<file path="src/rtl/button_debouncer_if.sv">
// Pin-side bundle for button_debouncer: raw levels in, debounced levels and edge pulses out.
interface button_debouncer_if #(
    parameter int NUM_BUTTONS = 2
);
    logic [NUM_BUTTONS-1:0] button_raw;
    logic [NUM_BUTTONS-1:0] debounced;
    logic [NUM_BUTTONS-1:0] press_pulse;
    logic [NUM_BUTTONS-1:0] release_pulse;

    modport master (
        output button_raw,
        input  debounced,
        input  press_pulse,
        input  release_pulse
    );

    modport slave (
        input  button_raw,
        output debounced,
        output press_pulse,
        output release_pulse
    );
endinterface

</file>
<file path="src/rtl/button_debouncer.sv">
// Multi-channel two-flop synchroniser plus per-channel stability counter.
// Define BUTTON_DEBOUNCER_EDGE_EN to build the registered press/release pulses.
module button_debouncer #(
    parameter int NUM_BUTTONS     = 2,
    parameter int DEBOUNCE_CYCLES = 120000,
    parameter bit RESET_LEVEL     = 1'b0
) (
    input logic               clock,
    input logic               reset,
    button_debouncer_if.slave btn
);
    localparam int CNT_W = $clog2(DEBOUNCE_CYCLES + 1);
    localparam logic [CNT_W-1:0] CNT_LAST = CNT_W'(DEBOUNCE_CYCLES - 1);

    logic [NUM_BUTTONS-1:0] sync1;
    logic [NUM_BUTTONS-1:0] sync2;
    logic [NUM_BUTTONS-1:0] deb_q;
    logic [NUM_BUTTONS-1:0] deb_next;
    logic [CNT_W-1:0]       cnt_q    [NUM_BUTTONS];
    logic [CNT_W-1:0]       cnt_next [NUM_BUTTONS];

    always_ff @(posedge clock or posedge reset) begin
        if (reset) begin
            sync1 <= {NUM_BUTTONS{RESET_LEVEL}};
            sync2 <= {NUM_BUTTONS{RESET_LEVEL}};
        end else begin
            sync1 <= btn.button_raw;
            sync2 <= sync1;
        end
    end

    // Any agreement with the accepted level clears the count, so glitches never accumulate.
    always_comb begin
        deb_next = deb_q;
        for (int unsigned i = 0; i < NUM_BUTTONS; i++) begin
            cnt_next[i] = '0;
            if (sync2[i] != deb_q[i]) begin
                if (cnt_q[i] == CNT_LAST) begin
                    deb_next[i] = sync2[i];
                end else begin
                    cnt_next[i] = cnt_q[i] + CNT_W'(1);
                end
            end
        end
    end

    always_ff @(posedge clock or posedge reset) begin
        if (reset) begin
            deb_q <= {NUM_BUTTONS{RESET_LEVEL}};
            for (int unsigned i = 0; i < NUM_BUTTONS; i++) begin
                cnt_q[i] <= '0;
            end
        end else begin
            deb_q <= deb_next;
            for (int unsigned i = 0; i < NUM_BUTTONS; i++) begin
                cnt_q[i] <= cnt_next[i];
            end
        end
    end

    assign btn.debounced = deb_q;

`ifdef BUTTON_DEBOUNCER_EDGE_EN
    logic [NUM_BUTTONS-1:0] press_q;
    logic [NUM_BUTTONS-1:0] release_q;

    // Pulses share the edge that loads deb_q, so they line up with the new level.
    always_ff @(posedge clock or posedge reset) begin
        if (reset) begin
            press_q   <= '0;
            release_q <= '0;
        end else begin
            press_q   <= deb_next & ~deb_q;
            release_q <= ~deb_next & deb_q;
        end
    end

    assign btn.press_pulse   = press_q;
    assign btn.release_pulse = release_q;
`else
    assign btn.press_pulse   = '0;
    assign btn.release_pulse = '0;
`endif
endmodule

</file>
<file path="src/flat_wrapper.sv">
// flat-port wrapper written by rule: the top's interface ports become plain ports
module button_debouncer_flat 
#(
    parameter int NUM_BUTTONS     = 2,
    parameter int DEBOUNCE_CYCLES = 120000,
    parameter bit RESET_LEVEL     = 1'b0
)
  (clock, reset, btn_button_raw, btn_debounced, btn_press_pulse, btn_release_pulse);
  button_debouncer_if #(.NUM_BUTTONS(NUM_BUTTONS)) btn_i ();
  input logic clock;
  input logic reset;
  input wire logic [$bits(btn_i.button_raw)-1:0] btn_button_raw;
  output wire logic [$bits(btn_i.debounced)-1:0] btn_debounced;
  output wire logic [$bits(btn_i.press_pulse)-1:0] btn_press_pulse;
  output wire logic [$bits(btn_i.release_pulse)-1:0] btn_release_pulse;
  assign btn_i.button_raw = btn_button_raw;
  assign btn_debounced = btn_i.debounced;
  assign btn_press_pulse = btn_i.press_pulse;
  assign btn_release_pulse = btn_i.release_pulse;
  button_debouncer #(.NUM_BUTTONS(NUM_BUTTONS), .DEBOUNCE_CYCLES(DEBOUNCE_CYCLES), .RESET_LEVEL(RESET_LEVEL)) u_core (.clock(clock), .reset(reset), .btn(btn_i));
endmodule
</file>
<file path="config.mk">
export PLATFORM = ihp-sg13g2
export DESIGN_NAME = button_debouncer_flat
export DESIGN_NICKNAME = d
export VERILOG_FILES = /design/src/rtl/button_debouncer_if.sv /design/src/rtl/button_debouncer.sv /design/src/flat_wrapper.sv
export SDC_FILE = /design/constraint.sdc
export NUM_CORES = 1
export LEC_CHECK = 0
export BUFFER_PORTS_ARGS = -buffer_cell sg13g2_buf_2
export CORE_MARGIN = 35
export CORE_UTILIZATION = 42
export CTS_BUF_LIST = sg13g2_buf_8
export CTS_CLUSTER_SIZE = 7
export DETAILED_ROUTE_END_ITERATION = 7
export GPL_TIMING_DRIVEN = 0
export PLACE_DENSITY_LB_ADDON = 0.12
export SYNTH_ARGS = -nofsm -noshare
export SYNTH_HDL_FRONTEND = slang
export SYNTH_SLANG_ARGS = --single-unit
</file>
<file path="constraint.sdc">
create_clock -name clock -period 1.09 [get_ports clock]
set_input_delay 0.218 -clock clock [delete_from_list [all_inputs] [get_ports clock]]
set_output_delay 0.218 -clock clock [all_outputs]
set_load 0.05 [all_outputs]
</file>
Yosys cells after proc, flatten, opt, wreduce, memory -nomap -nowiden
Cells that the tools add are included.

word-level totals
  output and inout bits = 6
  input bits = 4
  logic and storage cells = 18
  flip-flop bits (word level) = 40

cells by class
  muxes and demuxes = 4
  reduce and logical (&&, ||, !) cells = 2
  $add $sub $neg = 2
  eq/ne operators = 4

operators by type and width
  cell                                           count
  two-way mux 17 bit                             4
  adder 17 x 1 -> 17 bit, second input constant  2
  equality test 17 bit, second input constant    2
  AND reduction 2 bit                            2
  != test 1 bit                                  2

Longest topological paths before layout
Gate-level depths: netlist of run 1.

  depth after elaboration = 3
  depth in mapped cells = 6
  depth with buffers taken out = 4

Least setup slack after synthesis of run 1
Ideal clock, no wire load.

  path type = register to register
  start = reg u_core.cnt_q[6] (netlist name)
  end = reg u_core.cnt_q[16] (netlist name)
  slack = 0.010 ns
  setup time = 0.129 ns
  clock period less this slack = 1.080 ns
  stages on the path, launching flop included = 6
  buffers on the path = 1
  data required time = 0.961 ns
  data arrival time = 0.951 ns
  path through = dfrbpq_1 -> nand4_1 -> or4_1 -> buf_4 -> or3_1 -> a21oi_1

RTL lines
  element                          RTL line                RTL
  start, declared                  button_debouncer.sv:19  logic [CNT_W-1:0] cnt_q [NUM_BUTTONS];
  start signal, assigned by index  button_debouncer.sv:56  cnt_q[i] <= cnt_next[i];

==> results of run 1 <==
## path summary, 6_finish.rpt
check                      cells past startpoint          endpoint         startpoint
min in group asynchronous                      3   u_core.cnt_q[9]              reset
max reg2reg                                    6  u_core.cnt_q[23]   u_core.cnt_q[18]
max in group asynchronous                      5   u_core.cnt_q[4]              reset
max                                            6  u_core.cnt_q[23]   u_core.cnt_q[18]
min reg2reg                                    0   u_core.sync2[1]    u_core.sync1[1]
min                                            1   u_core.sync1[0]  btn_button_raw[0]
## cell usage in the layout (no fill, tap or decap), types with 2 or more instances in the layout
cell type	instances
tielo	4
xor2_1	12
mux2_1	2
buf_1	34
nand2_1	13
or3_1	5
a21oi_2	3
o21ai_1	8
buf_4	2
dfrbpq_1	31
nor3_1	4
buf_8	10
inv_1	7
nor2_1	32
or4_1	3
dfrbpq_2	9
nor2b_1	5
and4_1	4
and2_1	6
xnor2_1	16
nand4_1	10
buf_2	11
a21oi_1	2
nand3_1	6
## cell families after synthesis
| group | after synthesis | synth area share, % |
|---|---|---|
| XOR/XNOR | 28 | 11.6 |
| flip-flops | 40 | 56.1 |
| AO/OA/AOI/OAI | 13 | 3.38 |
| buffers and inverters | 16 | 3.17 |
| AND/OR/NAND/NOR | 94 | 24.4 |
| multiplexers | 2 | 1.04 |
| other | 1 | 0.208 |
## repair_timing
item,4_1_cts,5_1_grt
setup endpoints to repair,19,20
resized for setup,6,13
setup buffers,8,19
hold endpoints to repair,0,0
pin swaps,4,10
## cell type report
class | instances | area [µm²] | area share (%)
multi-input combinational | 137 | 1450 | 35.3
tie | 4 | 29.0 | 0.705
timing repair buffer | 40 | 316 | 7.67
sequential | 40 | 1980 | 48.0
buffer | 8 | 83.5 | 2.03
clock buffer | 9 | 212 | 5.16
inverter | 8 | 45.4 | 1.10
## routing by layer
metal / GRT usage, % / up-vias
Metal1: - / 782
Metal2: 6.79 / 671
Metal3: 4.91 / 22
Metal4: 0 / 0
Metal5: 0 / -
## report_power, final
group | total (mW) | switching (mW) | internal, mW
logic | 0.0986 | 0.0668 | 0.0318
clock network | 0.969 | 0.364 | 0.605
registers | 2.03 | 0.0109 | 2.02
total | 3.09 | 0.442 | 2.65
## flip-flops by register name, indices dropped and copies added (netlist names)
register	flops
u_core.sync2	2
u_core.btn.debounced	2
u_core.sync1	2
u_core.cnt_q	34
## metrics by stage
step                TNS, ns  setup slack (ns)
floorplan                 0           0.00997
global placement      -1.73            -0.134
detailed placement    -3.16            -0.223
CTS                       0           0.00599
global route         -0.389           -0.0436
finish                    0            0.0222
==> metrics.csv, run 1 <==
stage;metric;value;unit
clocking;hold_buf cts;0;
critical_path;delay-heaviest family, CP;simple AND/OR/NAND/NOR gates;
synthesis;Mapped Area;3490;µm²
sta;Final period util;98.0;%
critical_path;crit-path max FO;7;
clocking;worst-skew pair later-pin latency;0.17;ns
floorplanning;die width;161;µm
detailed_routing;vias per std cell;6.00;
flow_run;maxcap violations;0;
critical_path;Worst setup EP type;flip-flop;
pwr;PnR Total Power;3.09;mW
sta;hold_ws;0.138;ns
placed_design;GP Congestion;0.479;
final_layout;nets;252;
sta;final count of negative-setup-slack endpoints;0;
final_layout;final core occ;52.2;%
final_layout;Diodes inserted;0;
detailed_routing;Via Count;1475;
global_routing;initial antenna violation count;0;
synthesis;commonest cells in the netlist;dfrbpq_1 (40), nor2_1 (33), xnor2_1 (16), nand2_1 (13), xor2_1 (12);
critical_path;WP buf/inv;2;
synthesis;flops & latches, synth;40;
synthesis;Seq/Total Area, Yosys;56.1;%
synthesis;prevailing post-synth register cell;dfrbpq_1;
sta;fmax;936;MHz
sta;unrepaired setup endpoints after global routing;true;
placed_design;Inst Count DP;211;
final_layout;share of layout cells above drive strength 1;16.3;%
final_layout;Non-Filler Instances;246;
clocking;CTS Sinks;40;
detailed_routing;# DRC;0;
synthesis;area leader, netlist;dfrbpq_1;
detailed_routing;Top Layer Used;Metal4;
final_layout;area delta synth->final;17.9;%
synthesis;Mean Syn Cell Area;18.0;µm²
synthesis;unique cell type count in the Yosys netlist;23;
sta;worst-margin pin slew;0.240;ns
global_routing;first-pass GRT wire length;8660;µm
global_routing;total grt overflow;0;
critical_path;crit path DAT;1.12;ns
detailed_routing;WL Metal3;2580;µm
pwr;Pwr per Cell Area;752;nW/µm²
clocking;Reg clk slew, reported paths;0.03;ns
sta;Clock Skew;0.00230;ns
detailed_routing;Metal4 wire len;119;µm
critical_path;Critical Path Start Type;flip-flop;
synthesis;most frequent cell after synthesis;dfrbpq_1;
global_routing;largest net degree at the start of global routing;9;
placed_design;number of port buffers;5;
floorplanning;I/O pin total;10;
clocking;Longest Clk Path Bufs;2;
sta;Final Hold Vio Count;0;
placed_design;hpwl dp;3730;µm
sta;max-fanout violation count;0;
sta;Max-slew headroom;90.4;%
outcome;status;completed;
detailed_routing;drt initial violations;103;
detailed_routing;Routed Antenna Nets;0;
floorplanning;die area;26000;µm²
critical_path;Crit-path slowest cell;dfrbpq_2;
clocking;CTS Buf Count;9;
synthesis;Syn. warnings;1;
pwr;Worst IR Drop VDD;4.80;mV
critical_path;CP Data Required Time;1.14;ns
detailed_routing;DRT Metal2 WL;2810;µm
floorplanning;Core Region;7890;µm²
critical_path;CP Cell Sequence;and4_1 > buf_8 > nand4_1 > o21ai_1 > buf_2 > nor2_1;
sta;Slew Limit Fails;0;
critical_path;CP Class;flip-flop to flip-flop;
global_routing;GRT Util Overall;2.88;%
critical_path;slack of the worst reg-to-reg path;0.02;ns
pwr;leak pwr;252;nW
floorplanning;Die H;161;µm
clocking;Max H-tree Level;3;
clocking;CTS root buf;buf_8;
floorplanning;Starting Density;44.3;%
synthesis;synth top area cells;dfrbpq_1 (56%), nor2_1 (6.9%), xnor2_1 (6.7%);
floorplanning;n_taps;0;
global_routing;vias in the first global route;1460;
placed_design;placed instance area;3630;µm²
final_layout;Post-Layout Inst Area;4120;µm²
detailed_routing;WL/cell;22.4;µm
synthesis;area share of the leading cell type in the synthesized netlist;56.1;%
worst_hold_path;Worst Hold Class;input port to flip-flop;
detailed_routing;Initial DRT Pass Iterations;4;
clocking;CTS tree;done;
floorplanning;FP Rows;23;
detailed_routing;Total Routed Length;5510;µm
critical_path;Largest stage delay, worst path;0.20;ns
sta;crit path time final;1.07;ns
final_layout;layout filler cell count;465;
synthesis;synthesized netlist cell count;194;
No activity file was read; power rests on OpenSTA's default activity.
==> run 2, diff against run 1 <==
--- a/config.mk
+++ b/config.mk
@@ -7,7 +7,7 @@
 export LEC_CHECK = 0
 export BUFFER_PORTS_ARGS = -buffer_cell sg13g2_buf_2
 export CORE_MARGIN = 35
-export CORE_UTILIZATION = 42
+export CORE_UTILIZATION = 25
 export CTS_BUF_LIST = sg13g2_buf_8
 export CTS_CLUSTER_SIZE = 7
 export DETAILED_ROUTE_END_ITERATION = 7
==> metrics.csv, run 2 (synthesized netlist as in run 1, its figures left out) <==
stage;metric;value;unit;change
outcome;status;completed;;
global_routing;initial antenna violation count;0;;unchanged
critical_path;Critical Path Start Type;flip-flop;;
pwr;switching power;0.451;mW;+2.1%
placed_design;placed instance area;3630;µm²;unchanged
final_layout;area delta synth->final;16.3;%;
final_layout;most frequent cells in the layout;nor2_1 (31), dfrbpq_1 (29), buf_1 (26), xnor2_1 (16), nand2_1 (13);;
global_routing;total grt overflow;0;;unchanged
floorplanning;FP Rows;30;;+30%
clocking;worst-skew pair later-pin latency;0.17;ns;about the same
floorplanning;n_taps;0;;unchanged
detailed_routing;vias per std cell;5.79;;-3.4%
final_layout;Biggest register;u_core.cnt_q;;
floorplanning;Die H;188;µm;+17%
critical_path;CP Data Required Time;1.14;ns;about the same
detailed_routing;WL/cell;23.0;µm;+2.5%
pwr;leak pwr;598;nW;+140%
sta;crit path time final;1.05;ns;-0.0130 ns
sta;Final period util;96.8;%;-1.2 points
floorplanning;I/O pin total;10;;unchanged
placed_design;number of port buffers;5;;unchanged
flow_run;maxcap violations;0;;unchanged
sta;unrepaired setup endpoints after global routing;true;;
sta;final count of negative-setup-slack endpoints;0;;unchanged
detailed_routing;DRT Metal2 WL;2800;µm;-0.21%
pwr;internal power;2.65;mW;about the same
final_layout;final core occ;30.3;%;-22 points
worst_hold_path;Worst Hold Class;input port to flip-flop;;
global_routing;largest net degree at the start of global routing;9;;unchanged
detailed_routing;drt initial violations;33;;-68%
final_layout;max FFs per register;34;;unchanged
critical_path;CP Class;flip-flop to flip-flop;;
clocking;CTS Sinks;40;;unchanged
critical_path;crit-path max FO;8;;+1
clocking;Longest Clk Path Bufs;2;;unchanged
clocking;Max H-tree Level;3;;unchanged
clocking;CTS Buf Count;9;;unchanged
pwr;Worst IR Drop VDD;13.0;mV;+170%
floorplanning;die width;188;µm;+17%
pwr;PnR Total Power;3.10;mW;+0.30%
sta;final worst setup slack;0.0352;ns;+0.0130 ns
placed_design;GP Congestion;0.476;;-0.65%
detailed_routing;Initial DRT Pass Iterations;4;;unchanged
final_layout;Post-Layout Inst Area;4060;µm²;-1.3%
placed_design;dpl ws;-0.202;ns;+0.0218 ns
critical_path;Worst setup EP type;flip-flop;;
sta;Max-slew headroom;90.2;%;-0.26 points
placed_design;hpwl dp;3810;µm;+1.9%
critical_path;Crit-path slowest cell;dfrbpq_2;;
sta;max-fanout violation count;0;;unchanged
detailed_routing;Via Count;1379;;-6.5%
pwr;Comb pwr share;3.0;%;-0.2 points
floorplanning;Starting Density;26.1;%;-18 points
final_layout;Diodes inserted;0;;unchanged
global_routing;GRT Util Overall;2.21;%;-0.67 points
detailed_routing;Routed Antenna Nets;0;;unchanged
global_routing;first-pass GRT wire length;8910;µm;+2.9%
clocking;Reg clk slew, reported paths;0.03;ns;about the same
final_layout;share of layout cells above drive strength 1;16.4;%;+0.13 points
floorplanning;die area;35400;µm²;+36%
critical_path;Largest stage delay, worst path;0.19;ns;about the same
pwr;register share of total power;65.4;%;about the same
detailed_routing;WL Metal3;2640;µm;+2.4%
detailed_routing;Total Routed Length;5460;µm;-0.82%
critical_path;CP Cell Sequence;and4_1 > buf_8 > nand4_1 > o21ai_1 > buf_4 > a21oi_1;;
sta;Clock Skew;0.00308;ns;+0.000779 ns
final_layout;most common cell after layout, fill and taps aside;nor2_1;;
detailed_routing;# DRC;0;;unchanged
pwr;clock share of power;31.6;%;+0.3 points
detailed_routing;Metal4 wire len;8;µm;-93%
global_routing;vias in the first global route;1455;;-0.34%
sta;fmax;948;MHz;+1.2%
floorplanning;Core Region;13400;µm²;+70%
clocking;CTS tree;done;;
sta;Slew Limit Fails;0;;unchanged
critical_path;crit path DAT;1.10;ns;-0.02 ns
pwr;Net Sw Frac;14.5;%;+0.26 points
final_layout;Non-Filler Instances;238;;-3.3%
placed_design;Inst Count DP;211;;unchanged
sta;Final Hold Vio Count;0;;unchanged
final_layout;nets;244;;-3.2%
clocking;CTS root buf;buf_8;;
pwr;Pwr per Cell Area;764;nW/µm²;+1.6%
sta;worst-margin pin slew;0.247;ns;+0.00641 ns
-- run 2: changes by cell type in the layout (fill, tap and decap cells not counted), moves of 2 or more --
cell / before / now
dfrbpq_1: 31 / 29
a21oi_1: 2 / 5
buf_2: 11 / 9
buf_1: 34 / 26
dfrbpq_2: 9 / 11
a21oi_2: 3 / 0
-- run 2: power by group through the flow --
stage	clock, mW	combinational (mW)	sequential (mW)
after global routing	1.05	0.105	2.03
final	0.981	0.0931	2.03
after CTS	1.00	0.0827	2.03
after global placement	0	0.0711	2.04
after floorplan	0	0.0535	2.04
after detailed placement	0	0.0778	2.04
-- run 2: metal layers --
layer	GRT usage (%)	up-vias	part of all wire, %
Metal1	-	768	-
Metal4	0	4	0.15
Metal2	5.00	599	51
Metal3	3.93	8	48
Metal5	0	-	0.18
-- run 2: cell type report --
cell class | instances | area (µm²)
tie cells | 4 | 29.0
inverters | 8 | 45.4
repair buffers | 32 | 269
plain buffers | 8 | 92.5
flip-flops and latches | 40 | 1980
multi-input cells | 137 | 1430
fillers | 898 | 9330
clock buffers | 9 | 212
-- run 2: final timing paths --
check	slack, ns	from	cells after the start	to
min in group asynchronous	0.40	reset	3	u_core.cnt_q[6]
setup reg to reg	0.04	u_core.cnt_q[20]	6	u_core.cnt_q[32]
hold / removal	0.14	btn_button_raw[1]	1	u_core.sync1[1]
max in group asynchronous	0.10	reset	5	u_core.cnt_q[11]
setup / recovery	0.04	u_core.cnt_q[20]	6	u_core.cnt_q[32]
hold reg to reg	0.19	u_core.sync1[0]	0	u_core.sync2[0]
-- run 2: repair_timing --
item	4_1_cts	5_1_grt
gates resized for setup	9	14
hold buffers	0	0
endpoints found under the setup margin	17	19
pin swaps	4	11
setup buffers	6	13
-- run 2: critical path: cells and delay by family (launching register included) --
kind	cells	cell delay [ns]
and+or+nand+nor	2	0.30
DFF	1	0.19
buffers and inverters	2	0.25
AOI/OAI and AO/OA	2	0.19
-- run 2: through the flow --
stage                     setup TNS [ns]  hold slack (ns)
after floorplan                        0            0.184
after global placement             -2.75            0.184
after detailed placement           -3.32            0.184
after CTS                              0            0.123
after global routing              -0.288            0.117
final                                  0            0.137
==> run 3, diff against run 2 <==
--- a/config.mk
+++ b/config.mk
@@ -13,6 +13,7 @@
 export DETAILED_ROUTE_END_ITERATION = 7
 export GPL_TIMING_DRIVEN = 0
 export PLACE_DENSITY_LB_ADDON = 0.12
+export REMOVE_ABC_BUFFERS = 1
 export SYNTH_ARGS = -nofsm -noshare
 export SYNTH_HDL_FRONTEND = slang
 export SYNTH_SLANG_ARGS = --single-unit
==> constraint.sdc (replaced) <==
create_clock -name clock -period 1.05 [get_ports clock]
set_input_delay 0.21 -clock clock [delete_from_list [all_inputs] [get_ports clock]]
set_output_delay 0.21 -clock clock [all_outputs]
set_load 0.05 [all_outputs]
==> metrics.csv, run 3 (synthesized netlist as in run 1, its figures left out) <==
stage;metric;value;unit;change
detailed_routing;Routed Antenna Nets;0;;unchanged
floorplanning;die width;188;µm;unchanged
final_layout;Diodes inserted;0;;unchanged
critical_path;delay-heaviest family, CP;simple AND/OR/NAND/NOR gates;;
final_layout;share of layout cells above drive strength 1;21.3;%;+4.9 points
critical_path;R2R depth;4;;-2
critical_path;CP Data Required Time;1.10;ns;-0.04 ns
critical_path;WP buf/inv;0;;-2
critical_path;Largest stage delay, worst path;0.28;ns;+0.09 ns
detailed_routing;vias per std cell;5.88;;+1.4%
sta;Max-slew headroom;90.2;%;about the same
pwr;Worst IR Drop VDD;6.22;mV;-52%
sta;max-fanout violation count;0;;unchanged
critical_path;crit path DAT;1.07;ns;-0.03 ns
final_layout;Biggest register;u_core.cnt_q;;
floorplanning;die area;35400;µm²;unchanged
pwr;leak pwr;598;nW;-0.10%
sta;final count of negative-setup-slack endpoints;0;;unchanged
clocking;CTS tree;done;;
placed_design;GP Congestion;0.470;;-1.2%
sta;unrepaired setup endpoints after global routing;true;;
clocking;hold_buf cts;0;;unchanged
floorplanning;Die H;188;µm;unchanged
placed_design;number of port buffers;5;;unchanged
final_layout;nets;241;;-1.2%
global_routing;first-pass GRT wire length;8850;µm;-0.73%
detailed_routing;Initial DRT Pass Iterations;4;;unchanged
critical_path;Crit-path slowest cell;or4_1;;
sta;Clock Skew;0.00304;ns;-0.0000373 ns
clocking;CTS root buf;buf_8;;
sta;Slew Limit Fails;0;;unchanged
sta;crit path time final;1.02;ns;-0.0322 ns
sta;Final period util;97.4;%;+0.62 points
worst_hold_path;Hold Crit Depth;1;;unchanged
floorplanning;Starting Density;26.1;%;unchanged
global_routing;total grt overflow;0;;unchanged
detailed_routing;Total Routed Length;5660;µm;+3.5%
global_routing;GRT Util Overall;2.22;%;+0.013 points
final_layout;Post-Layout Inst Area;4060;µm²;about the same
critical_path;CP startpoint;u_core.cnt_q[2];;
final_layout;max FFs per register;34;;unchanged
pwr;PnR Total Power;3.22;mW;+3.8%
placed_design;hpwl dp;3850;µm;+1.2%
critical_path;Critical Path Start Type;flip-flop;;
outcome;status;completed;;
floorplanning;Core Region;13400;µm²;unchanged
worst_hold_path;worst min-delay path endpoint;u_core.sync1[1];;
critical_path;crit-path max FO;6;;-2
critical_path;slack of the worst reg-to-reg path;0.03;ns;about the same
detailed_routing;# DRC;0;;unchanged
critical_path;r2r startpoint;u_core.cnt_q[2];;
flow_run;maxcap violations;0;;unchanged
clocking;Reg clk slew, reported paths;0.03;ns;about the same
sta;Final Hold Vio Count;0;;unchanged
clocking;CTS Sinks;40;;unchanged
critical_path;Worst setup EP type;flip-flop;;
clocking;CTS Buf Count;9;;unchanged
global_routing;initial antenna violation count;0;;unchanged
final_layout;most frequent cells in the layout;nor2_1 (28), dfrbpq_1 (26), buf_1 (24), xnor2_1 (16), dfrbpq_2 (14);;
final_layout;area delta synth->final;16.3;%;about the same
critical_path;CP Class;flip-flop to flip-flop;;
pwr;Pwr per Cell Area;793;nW/µm²;+3.8%
clocking;Max H-tree Level;3;;unchanged
clocking;worst-skew pair later-pin latency;0.17;ns;about the same
floorplanning;I/O pin total;10;;unchanged
detailed_routing;DRT Metal2 WL;2910;µm;+3.9%
floorplanning;FP Rows;30;;unchanged
detailed_routing;Via Count;1381;;+0.15%
critical_path;R2R Path End;u_core.cnt_q[16];;
sta;worst-margin pin slew;0.246;ns;-0.000435 ns
critical_path;CP Cell Sequence;nand4_1 > or4_1 > or3_1 > a21oi_2;;
placed_design;placed instance area;3560;µm²;-1.9%
detailed_routing;WL Metal3;2710;µm;+2.4%
worst_hold_path;Worst Hold Class;input port to flip-flop;;
sta;final setup TNS;0;ns;unchanged
global_routing;vias in the first global route;1389;;-4.5%
placed_design;Inst Count DP;203;;-3.8%
sta;fmax;978;MHz;+3.1%
global_routing;largest net degree at the start of global routing;9;;unchanged
sta;hold_ws;0.128;ns;-0.00877 ns
final_layout;most common cell after layout, fill and taps aside;nor2_1;;
worst_hold_path;min-delay src;btn_button_raw[1];;
floorplanning;n_taps;0;;unchanged
clocking;Longest Clk Path Bufs;2;;unchanged
detailed_routing;drt initial violations;40;;+21%
detailed_routing;Metal4 wire len;36;µm;+350%
final_layout;Non-Filler Instances;235;;-1.3%
detailed_routing;WL/cell;24.1;µm;+4.8%
-- run 3: how the worst max path moves through the flow --
stage	end	slack (ns)	cells past startpoint
detailed placement	u_core.cnt_q[14]	-0.28	4
floorplan	u_core.btn.debounced[0]	-0.06	1
global placement	u_core.cnt_q[12]	-0.51	2
global route	u_core.cnt_q[16]	-0.04	4
CTS	u_core.cnt_q[15]	0.002	4
finish	u_core.cnt_q[16]	0.03	4
-- run 3: power breakdown --
group          switching, mW  internal [mW]
combinational         0.0634         0.0295
sequential            0.0133           2.09
clock                  0.392          0.628
total                  0.469           2.75
-- run 3: metal layers --
layer   track usage (%)  up-vias  share of wire (%)
Metal1                -      765                  -
Metal2             5.20      609                 51
Metal3             3.82        7                 48
Metal4                0        0               0.64
Metal5                0        -                  0
-- run 3: repair_timing --
action,4_1_cts,5_1_grt
setup endpoints to repair,21,20
setup buffers,10,13
pin swaps,9,17
gates resized for setup,7,26
-- run 3: final cells by class --
class | instances | area, µm²
tie | 4 | 29.0
timing repair buffer | 37 | 303
sequential | 40 | 1980
fill | 898 | 9330
multi-input combinational | 137 | 1490
clock buffer | 9 | 212
inverter | 8 | 43.5
-- run 3: metrics by stage --
| stage | setup WS (ns) | utilization (%) |
|---|---|---|
| 2_1_floorplan | -0.0643 | - |
| 3_3_place_gp | -0.508 | 26.1 |
| 3_5_place_dp | -0.284 | 26.6 |
| 4_1_cts | 0.00198 | 29.0 |
| 5_1_grt | -0.0422 | 30.3 |
| 6_report | 0.0274 | 30.3 |
